## config.mk

```make
export PLATFORM = ihp-sg13g2
export DESIGN_NAME = qam_frame_sync
export DESIGN_NICKNAME = d
export VERILOG_FILES = /design/src/rtl/qam_frame_sync.sv
export SDC_FILE = /design/constraint.sdc
export NUM_CORES = 1
export LEC_CHECK = 0
export BUFFER_PORTS_ARGS = -buffer_cell sg13g2_buf_2
export CAP_MARGIN = 0
export CELL_PAD_IN_SITES_DETAIL_PLACEMENT = 0
export CELL_PAD_IN_SITES_GLOBAL_PLACEMENT = 1
export CORE_MARGIN = 20
export CORE_UTILIZATION = 30
export DETAILED_ROUTE_END_ITERATION = 7
export GPL_ROUTABILITY_DRIVEN = 1
export GPL_TIMING_DRIVEN = 0
export PLACE_DENSITY_LB_ADDON = 0.1
export SLEW_MARGIN = 0
export SYNTH_ARGS = -nofsm -noshare
export SYNTH_HDL_FRONTEND = slang
export SYNTH_SLANG_ARGS = --single-unit
```

## constraint.sdc

```tcl
create_clock -name dclk -period 1.39 [get_ports dclk]
set_clock_uncertainty 0.1 [all_clocks]
set_input_delay 0.2085 -clock dclk [delete_from_list [all_inputs] [get_ports dclk]]
set_output_delay 0.2085 -clock dclk [all_outputs]
set_load 0.03 [all_outputs]
```

## src/rtl/qam_frame_sync.sv

```systemverilog
// qam_frame_sync: hunts for a sync word in the demapped bit stream, then deserializes payload bytes with a flywheel on sync loss
module qam_frame_sync #(
  parameter logic [15:0] SYNC_WORD     = 16'h1ACF,
  parameter int          PAYLOAD_BYTES = 32,
  parameter int          MISS_LIMIT    = 3
) (
  input  logic       dclk,
  input  logic       rst,
  input  logic       en,
  input  logic       data_in,
  output logic [7:0] byte_out,
  output logic       byte_valid,
  output logic       frame_start,
  output logic       sync_miss,
  output logic       locked
);
  typedef enum logic [1:0] {SEARCH, PAYLOAD, CHECK} state_t;
  state_t      r_state, w_state_nxt;
  logic [14:0] r_sr;
  logic [4:0]  r_fill;
  logic [3:0]  r_bit_cnt;
  logic [7:0]  r_byte_cnt;
  logic [2:0]  r_miss_cnt;
  logic [15:0] w_win;
  logic [2:0]  w_miss_nxt;
  logic        w_sync, w_hit, w_byte_done, w_last_byte, w_chk_end, w_good, w_bad, w_drop;
  logic        w_bv_nxt, w_fs_nxt, w_sm_nxt, w_lk_nxt;
  assign w_win       = {r_sr, data_in};
  assign w_sync      = w_win == SYNC_WORD;
  assign w_miss_nxt  = r_miss_cnt + 3'd1;
  assign w_hit       = en && r_state == SEARCH && r_fill >= 5'd15 && w_sync;
  assign w_byte_done = en && r_state == PAYLOAD && r_bit_cnt[2:0] == 3'd7;
  assign w_last_byte = w_byte_done && r_byte_cnt == 8'(PAYLOAD_BYTES - 1);
  assign w_chk_end   = en && r_state == CHECK && r_bit_cnt == 4'd15;
  assign w_good      = w_chk_end && w_sync;
  assign w_bad       = w_chk_end && !w_sync;
  assign w_drop      = w_bad && w_miss_nxt == 3'(MISS_LIMIT);
  // state register
  always_ff @(posedge dclk)
    r_state <= rst ? SEARCH : w_state_nxt;
  // next state: every transition is qualified by an accepted bit
  always_comb
    w_state_nxt = (w_hit || w_good || (w_bad && !w_drop)) ? PAYLOAD :
                  w_last_byte ? CHECK :
                  w_drop ? SEARCH : r_state;
  // next output values, registered below
  always_comb begin
    w_bv_nxt = w_byte_done;
    w_fs_nxt = w_hit || w_good;
    w_sm_nxt = w_bad;
    w_lk_nxt = w_state_nxt != SEARCH;
  end
  // shift register, fill, bit/byte/miss counters advance only on accepted bits
  always_ff @(posedge dclk) begin
    if (rst) begin
      r_sr       <= '0;
      r_fill     <= '0;
      r_bit_cnt  <= '0;
      r_byte_cnt <= '0;
      r_miss_cnt <= '0;
    end else if (en) begin
      r_sr       <= w_win[14:0];
      r_fill     <= w_drop ? 5'd0 : r_fill == 5'd16 ? r_fill : r_fill + 5'd1;
      r_bit_cnt  <= (w_hit || w_last_byte || w_chk_end) ? 4'd0 :
                    r_state == PAYLOAD ? {1'b0, r_bit_cnt[2:0] + 3'd1} : r_bit_cnt + 4'd1;
      r_byte_cnt <= (w_hit || w_chk_end) ? 8'd0 : w_byte_done ? r_byte_cnt + 8'd1 : r_byte_cnt;
      r_miss_cnt <= (w_hit || w_good || w_drop) ? 3'd0 : w_bad ? w_miss_nxt : r_miss_cnt;
    end
  end
  // registered outputs; strobes fall on idle cycles, byte_out holds between strobes
  always_ff @(posedge dclk) begin
    if (rst) begin
      byte_out    <= 8'h00;
      byte_valid  <= 1'b0;
      frame_start <= 1'b0;
      sync_miss   <= 1'b0;
      locked      <= 1'b0;
    end else begin
      byte_out    <= w_byte_done ? w_win[7:0] : byte_out;
      byte_valid  <= w_bv_nxt;
      frame_start <= w_fs_nxt;
      sync_miss   <= w_sm_nxt;
      locked      <= w_lk_nxt;
    end
  end
endmodule
```

======== After elaboration in Yosys (flattened, before gate mapping) ========
Cells that the tools add are included.
word-level totals
  input port bits ......................... 4
  logic and storage cells ................. 64
  output and inout port bits .............. 12
  register bits after elaboration ......... 49
operators by class
  magnitude comparators ................... 1
  muxes and demuxes ....................... 11
  equality and inequality tests ........... 9
  $add $sub $neg .......................... 5
  reductions and logical operators ........ 27
operator list
  cell                                                                    count
  16-bit by 13-bit == test with 1-bit output (second input constant)      1
  8-bit two-way mux                                                       2
  1-bit logical AND                                                       12
  5-bit two-way mux                                                       2
  8-bit by 1-bit adder with 8-bit output (second input constant)          1
  8-bit by 5-bit == test with 1-bit output (second input constant)        1
  4-bit two-way mux                                                       2
  3-bit by 1-bit adder with 3-bit output (second input constant)          2
  1-bit logical OR                                                        6
  2-bit two-way mux                                                       3
  3-bit two-way mux                                                       2
  2-bit AND reduction                                                     3
  2-bit nonzero test                                                      3
  5-bit by 1-bit adder with 5-bit output (second input constant)          1
  5-bit == test (second input constant)                                   1
  5-bit by 4-bit >= comparator with 1-bit output (second input constant)  1
  4-bit by 1-bit adder with 4-bit output (second input constant)          1
  4-bit == test (second input constant)                                   1
  3-bit by 2-bit == test with 1-bit output (second input constant)        1
  3-bit == test (second input constant)                                   1
  2-bit by 1-bit == test with 1-bit output (second input constant)        1
  2-bit == test (second input constant)                                   1
  1-bit logical NOT                                                       2
  2-bit logical NOT                                                       1
  2-bit inequality test (second input constant)                           1

======== Depth between registers and ports, before layout ========
Gate-level depths: netlist of run 1.
  word-level depth ........................ 10
  depth in mapped cells ................... 7
  depth with buffers taken out ............ 5

======== Worst setup path before layout of run 1 ========
OpenSTA, ideal clock, no wires.
  path type ............................... input to register
  start point ............................. input en
  end point ............................... register r_state[0]
  arrival time ............................ 1.154 ns
  stages on the path ...................... 6
  required time ........................... 1.171 ns
  buffers on the path ..................... 1
  setup slack ............................. 0.017 ns
  setup time .............................. 0.119 ns
  path through ............................ buf_8 > nand4_1 > nor3_2 > nand4_1 > or4_1 > a21o_1
on the way
  word-level cells in the longest chain between the ends .. 8
  elaborated cells between the ends (all ways) .. 18
  classes of those cells .................. mux (3); reduce/logical (15)
RTL lines
  what                            line  source
  from (decl)                     9     input logic en,
  1-bit logical AND (2 in a row)  34    assign w_chk_end = en && r_state == CHECK && r_bit_cnt == 4'd15;
  1-bit logical AND               36    assign w_bad = w_chk_end && !w_sync;
  1-bit logical AND               37    assign w_drop = w_bad && w_miss_nxt == 3'(MISS_LIMIT);
  1-bit logical NOT               43    w_state_nxt = (w_hit || w_good || (w_bad && !w_drop)) ? PAYLOAD :
  1-bit logical AND               43
  1-bit logical OR                43
  2-bit two-way mux *             43
  to (signal assigned)            40    r_state <= rst ? SEARCH : w_state_nxt;
  to (decl)                       18    state_t r_state, w_state_nxt;
Every way passes the cells marked *; elsewhere a longest branch is shown, timed or not.
A chain may end at the register's enable or synchronous reset.

======== Final worst setup path of run 1 ========
  start point ............................. register r_bit_cnt[0]
  end point ............................... register r_state[0]
on the way
  word-level cells in the longest chain between the ends .. 8
  elaborated cells between the ends (all ways) .. 15
  classes of those cells .................. eq/ne (2); mux (3); reduce/logical (10)
RTL lines
  what                    line  source
  from (decl)             21    logic [3:0] r_bit_cnt;
  from (signal assigned)  64    r_bit_cnt <= (w_hit || w_last_byte || w_chk_end) ? 4'd0 :
  4-bit == test           34
  1-bit logical AND       34
  1-bit logical AND       36
  1-bit logical AND       37
  1-bit logical NOT       43
  1-bit logical AND       43
  1-bit logical OR        43
  2-bit two-way mux *     43
Marks and branches as above.

==> metrics.csv, run 1 <==
metric,value,unit
timing.final.setup_violations,0,
critPathLaunch,r_bit_cnt[0],
grt_most_used_layer,Metal2,
i_o_pin_count,16,
ir_worst_vdd,6.41,mV
timing.final.hold_violations,0,
gr-usage-metal2,11.4,%
min_tclk_post_route,1.30,ns
cts_buffers,9,
die_outline_area,0.0260,sq mm
clock_sink_count,49,
syn_area_per_cell,16.2,sq um
grt_setup_unrepaired,false,
synth_flop_cell,dfrbpq_1,
ys_seq_area_share,54.3,%
cts.clk_slew.worst_paths,0.05,ns
grtUsageTotal,4.72,%
floorplan.initialDensity,31.2,%
mostFrequentLayoutCell,nand2_1,
height_of_the_die,161,microns
tap_cells,0,
postSynthRegisterBits,49,
worstMarginPinSlew,0.232,ns
hp-start,data_in,
pwr_density_cell,475,mW/mm^2
clkLatencyLatePin,0.24,ns
synthCells,272,
insertedDiodeCount,0,
clock.fmax,0.768,GHz
cp-start-kind,flop,
critPathCaptureType,flop,
netlist_area,0.00442,sq mm
max_cap_violations,0,
netlist-cell-type-count,28,
final_ant_viol_nets,0,
die_x,161,microns
groute.layer.metal4.usage,0,%
min_period_over_period,93.7,%
critical_setup_path_class,reg2reg,
arrival,1.33,ns
grt_pass1_vias,2175,
most-common-layout-cells,"nand2_1, tiehi, buf_1, dfrbpq_1, a21oi_1",
htreeDepth,3,
hpwlAfterDp,6260,microns
max-clock-path-buffers,2,
status,"complete, no violations",
cp_slowest_stage_delay,0.21,ns
drive_above_1_share,14.0,%
drt_first_pass_iters,4,
core_area,0.0142,sq mm
routed_wl,8580,microns
cts_tree,built,
grt_max_degree,9,
maxSlewViolCount,0,
grt_antenna_before_repair,0,
grtUsagemetal3,7.92,%
ctsRootBufferMaster,buf_4,
r2r_start,r_bit_cnt[0],
drt_drc_violations_left,0,
via_per_inst,5.48,
timing.critical_path.max_delay_family,simple AND/OR/NAND/NOR gates,
maxSlewHeadroom,90.7,%
ys.warnings.count,1,
pins_over_their_fanout_limit,0,
port_buffers,13,
leakagePower,0.551,uW
grt_pass1_wl,13700,microns
finalSetupTns,0,ns
area.growth.synth_to_final,24.0,%
crit_buf_inv,3,
crit_path_cell_trace,"nand4_1, buf_4, or2_2, buf_8, buf_8, a221oi_1, a21o_1",
required,1.42,ns
placementRows,31,
critical_path.most_common_cell,buf_8,
via_count,2120,
drt_first_iter_violations,70,
worst_hold_path_class,in2reg,
fin_worst_hold_slack,0.0667,ns
crit_path_max_fanout,8,
crit_path_top_delay_cell,dfrbpq_2,
fin_nets,386,
post_drt_wl_per_cell,22.2,microns
gp_congestion,0.454,
grt_overflow_total,0,
logic make-up (layout without fill, tap and decap cells):
group                  count (synthesis)  count (layout)  share of synthesized area [%]
flip-flops                            49              49                           54.3
buffers and inverters                 20              87                           3.37
AO/OA/AOI/OAI                         44              44                           9.48
other                                  1              49                          0.164
AND/OR/NAND/NOR                      148             148                           29.4
XOR/XNOR                              10              10                           3.29
cell usage after synthesis, types with 2 or more instances:
cell type / number / area share [%]
nand3_1: 17 / 3.5
nand2_1: 62 / 10
a21o_1: 2 / 0.57
dfrbpq_1: 49 / 54
nor2_1: 16 / 2.6
buf_1: 12 / 2.0
o21ai_1: 5 / 1.0
a22oi_1: 4 / 0.98
xor2_1: 7 / 2.3
inv_1: 7 / 0.86
nand4_1: 9 / 2.2
nor4_1: 6 / 1.5
or4_1: 8 / 2.6
nand2b_1: 14 / 2.9
or2_1: 5 / 1.0
nand3b_1: 2 / 0.57
xnor2_1: 3 / 0.99
nor3_1: 3 / 0.62
a21oi_1: 32 / 6.6
timing repair:
| action | in CTS | in global routing |
|---|---|---|
| hold buffers | 0 | 0 |
| pin swaps | 9 | 13 |
| resized for setup | 11 | 20 |
| setup endpoints to repair | 32 | 16 |
| setup buffers | 9 | 16 |
per-stage QoR:
| stage | utilization [%] | total power [uW] | cells | setup WS (ns) | area, sq um |
|---|---|---|---|---|---|
| 2_1_floorplan | - | 2000 | 320 | 0.0165 | 4770 |
| 3_3_place_gp | 34.5 | 2020 | 333 | -0.267 | 4880 |
| 3_5_place_dp | 35.1 | 2030 | 346 | -0.287 | 4980 |
| 4_1_cts | 37.2 | 2630 | 371 | -0.00118 | 5270 |
| 5_1_grt | 38.7 | 2700 | 387 | 0.000570 | 5480 |
| 6_report | 38.7 | 2610 | 387 | 0.0874 | 5480 |
worst paths after layout:
check / end / slack (ns) / cells past startpoint
max: r_state[0] / 0.09 / 7
min: r_sr[0] / 0.07 / 3
max reg2reg: r_state[0] / 0.09 / 7
min reg2reg: byte_out[3] / 0.20 / 2
area by class of cell:
cell class	instances	area, sq um
clock inverter	7	38.1
timing repair buffer	51	448
clock buffer	9	131
tie	49	356
fill	949	8690
buffer	13	129
multi-input combinational	202	1920
inverter	7	38.1
sequential	49	2420
worst register-to-register path, delay by kind of cell (launching register included):
family,cells,stage delay [ns]
buffers and inverters,3,0.30
AO/OA/AOI/OAI,2,0.28
AND/OR/NAND/NOR,2,0.31
flip-flops,1,0.21
registers in the layout, summed over array words and instances (netlist names), 2 cells and up:
name,count
byte_out,8
r_bit_cnt,4
r_byte_cnt,8
r_fill,5
r_miss_cnt,3
r_sr,15
r_state,2
report_power, final:
| part | internal (uW) | switching, uW |
|---|---|---|
| sequential | 1920 | 9.73 |
| clock | 254 | 340 |
| combinational | 25.6 | 59.4 |
layer usage:
metal,share of wire [%],wire (microns),vias to the layer above
Metal2,50,4310,944
Metal4,2.6,220,0
Metal5,0,0,-
Metal1,-,-,1152
Metal3,47,4050,24
Note: power is estimated with default switching activity, not from simulation.
==> run 2, diff against run 1 <==
--- a/config.mk
+++ b/config.mk
@@ -14,7 +14,7 @@
 export DETAILED_ROUTE_END_ITERATION = 7
 export GPL_ROUTABILITY_DRIVEN = 1
 export GPL_TIMING_DRIVEN = 0
-export PLACE_DENSITY_LB_ADDON = 0.1
+export PLACE_DENSITY = 0.59
 export SLEW_MARGIN = 0
 export SYNTH_ARGS = -nofsm -noshare
 export SYNTH_HDL_FRONTEND = slang
==> metrics.csv, run 2 (synthesized netlist as in run 1, its figures left out) <==
metric,value,unit,change
hpwlAfterDp,5920,microns,was 6260 microns
placementRows,31,,unchanged
timing.final.hold_violations,0,,unchanged
critPathCaptureType,flop,,unchanged
i_o_pin_count,16,,unchanged
crit_path_max_fanout,8,,unchanged
fin_nets,378,,was 386
drt_first_iter_violations,86,,was 70
detailroute.wirelength.metal3,3710,microns,was 4050 microns
detailroute.wirelength.metal4,165,microns,was 220 microns
status,"complete, no violations",,unchanged
grt_max_degree,9,,unchanged
post_drt_wl_per_cell,21.5,microns,was 22.2 microns
tap_cells,0,,unchanged
fin_ws,0.0848,ns,was 0.0874 ns
metal2Wirelength,4270,microns,was 4310 microns
cts_tree,built,,unchanged
area.growth.synth_to_final,21.5,%,was 24.0%
min_period_over_period,93.9,%,was 93.7%
clkLatencyLatePin,0.24,ns,about the same
drt_first_pass_iters,4,,unchanged
ctsRootBufferMaster,buf_4,,unchanged
die_x,161,microns,unchanged
post-layout-total-power,2610,uW,about the same
clock_sink_count,49,,unchanged
regMostFlops,r_sr,,unchanged
layout.area.seq,0.00241,sq mm,was 0.00242 sq mm
final_ant_viol_nets,0,,unchanged
via_per_inst,5.47,,was 5.48
crit_path_top_delay_cell,dfrbpq_1,,was dfrbpq_2
gp_congestion,0.453,,was 0.454
cts_buffers,9,,unchanged
max_cap_violations,0,,unchanged
post-route-cell-area,0.00537,sq mm,was 0.00548 sq mm
floorplan.initialDensity,31.2,%,unchanged
required,1.42,ns,about the same
grt_setup_unrepaired,true,,was false
insertedDiodeCount,0,,unchanged
regToRegEndpoint,r_byte_cnt[0],,was r_state[0]
cts_hold_buffers,0,,unchanged
cp_slowest_stage_delay,0.24,ns,was 0.21 ns
largest_registers,"r_sr: 15 flops, byte_out: 8 flops, r_byte_cnt: 8 flops",,unchanged
number_of_flip_flops_in_the_largest_register,15,,unchanged
worst_hold_path_class,in2reg,,unchanged
port_buffers,13,,unchanged
htreeDepth,3,,unchanged
reg2reg_slack,0.08,ns,was 0.09 ns
max-clock-path-buffers,2,,unchanged
ir_worst_vdd,6.15,mV,was 6.41 mV
detailed_place.area,0.00498,sq mm,unchanged
drt_drc_violations_left,0,,unchanged
critical_setup_path_class,reg2reg,,unchanged
cp-endpoint,r_byte_cnt[0],,was r_state[0]
grt_antenna_before_repair,0,,unchanged
min_tclk_post_route,1.31,ns,was 1.30 ns
mostFrequentLayoutCell,nand2_1,,unchanged
area_of_the_multi_input_gates,0.00192,sq mm,unchanged
grt_pass1_wl,13000,microns,"was 13,700 microns"
leakagePower,0.558,uW,was 0.551 uW
timing.final.setup_violations,0,,unchanged
grtUsageTotal,4.39,%,was 4.72%
cp-start-kind,flop,,unchanged
height_of_the_die,161,microns,unchanged
critPathLaunch,r_sr[6],,was r_bit_cnt[0]
most-common-layout-cells,"nand2_1, tiehi, dfrbpq_1, buf_1, a21oi_1",,"was nand2_1, tiehi, buf_1, dfrbpq_1, a21oi_1"
die_outline_area,0.0260,sq mm,unchanged
via_count,2075,,"was 2,120"
worst_r2r_path_depth,7,,unchanged
filler_cell_count,947,,was 949
placement.setup.worst_slack,-0.213,ns,was -0.287 ns
grt_overflow_total,0,,unchanged
arrival,1.33,ns,about the same
clock.fmax,0.766,GHz,was 0.768 GHz
worstMarginPinSlew,0.220,ns,was 0.232 ns
drive_above_1_share,11.1,%,was 14.0%
pins_over_their_fanout_limit,0,,unchanged
cts.clk_slew.worst_paths,0.05,ns,about the same
grt_pass1_vias,2113,,"was 2,175"
routed_wl,8150,microns,was 8580 microns
critical_path.most_common_cell,or4_1,,was buf_8
maxSlewViolCount,0,,unchanged
crit_path_cell_trace,"nand2b_1, or4_1, or4_1, nand3_1, buf_2, buf_8, nor2_1",,"was nand4_1, buf_4, or2_2, buf_8, buf_8, a221oi_1, a21o_1"
r2r_start,r_sr[6],,was r_bit_cnt[0]
pwr_density_cell,485,mW/mm^2,was 475 mW/mm^2
core_area,0.0142,sq mm,unchanged
maxSlewHeadroom,91.2,%,was 90.7%
run 2: per-layer routing:
metal / up-vias / part of all wire (%) / global-route usage, %
Metal3: 20 / 46 / 6.98
Metal2: 922 / 52 / 10.9
Metal4: 0 / 2.0 / 0.123
Metal1: 1133 / - / -
Metal5: - / 0 / 0
run 2: critical path, delay by kind of cell, from the launching register on:
| family | cells | cell delay, ns |
|---|---|---|
| buffers and inverters | 2 | 0.19 |
| flip-flops | 1 | 0.24 |
| AND/OR/NAND/NOR | 5 | 0.66 |
run 2: metrics by stage:
step	cells	util (%)	hold WS [ns]	setup TNS, ns
final	379	37.9	0.0583	0
after global routing	379	37.9	0.0466	-0.0394
after CTS	371	37.0	0.0507	-0.00273
after detailed placement	346	35.1	0.190	-3.63
after global placement	333	34.5	0.188	-2.65
after floorplan	320	-	0.189	0
run 2: where the power goes:
| group | internal [uW] | total [uW] | switching, uW |
|---|---|---|---|
| Combinational | 23.4 | 81.3 | 57.9 |
| Sequential | 1910 | 1920 | 10.0 |
| Clock | 254 | 601 | 346 |
| Total | 2190 | 2610 | 414 |
run 2: layout make-up:
cell class                 count  share of cell area [%]
clock inverter                 7                   0.710
sequential                    49                    44.8
inverter                       7                   0.710
timing repair buffer          43                    6.79
clock buffer                   9                    2.43
buffer                        13                    2.10
multi-input combinational    202                    35.8
tie                           49                    6.62
run 2: how the worst min path moves through the flow:
| stage | cells after the start | startpoint | end |
|---|---|---|---|
| after global routing | 3 | data_in | byte_out[0] |
| after floorplan | 2 | r_miss_cnt[2] | r_miss_cnt[2] |
| after CTS | 3 | data_in | byte_out[0] |
| after detailed placement | 2 | byte_out[1] | byte_out[1] |
| after global placement | 2 | byte_out[4] | byte_out[4] |
| final | 3 | data_in | byte_out[0] |
run 2: what timing repair did:
action	4_1_cts	5_1_grt
setup endpoints to repair	32	27
setup buffers	9	8
pin swaps	6	9
gates resized for setup	5	12
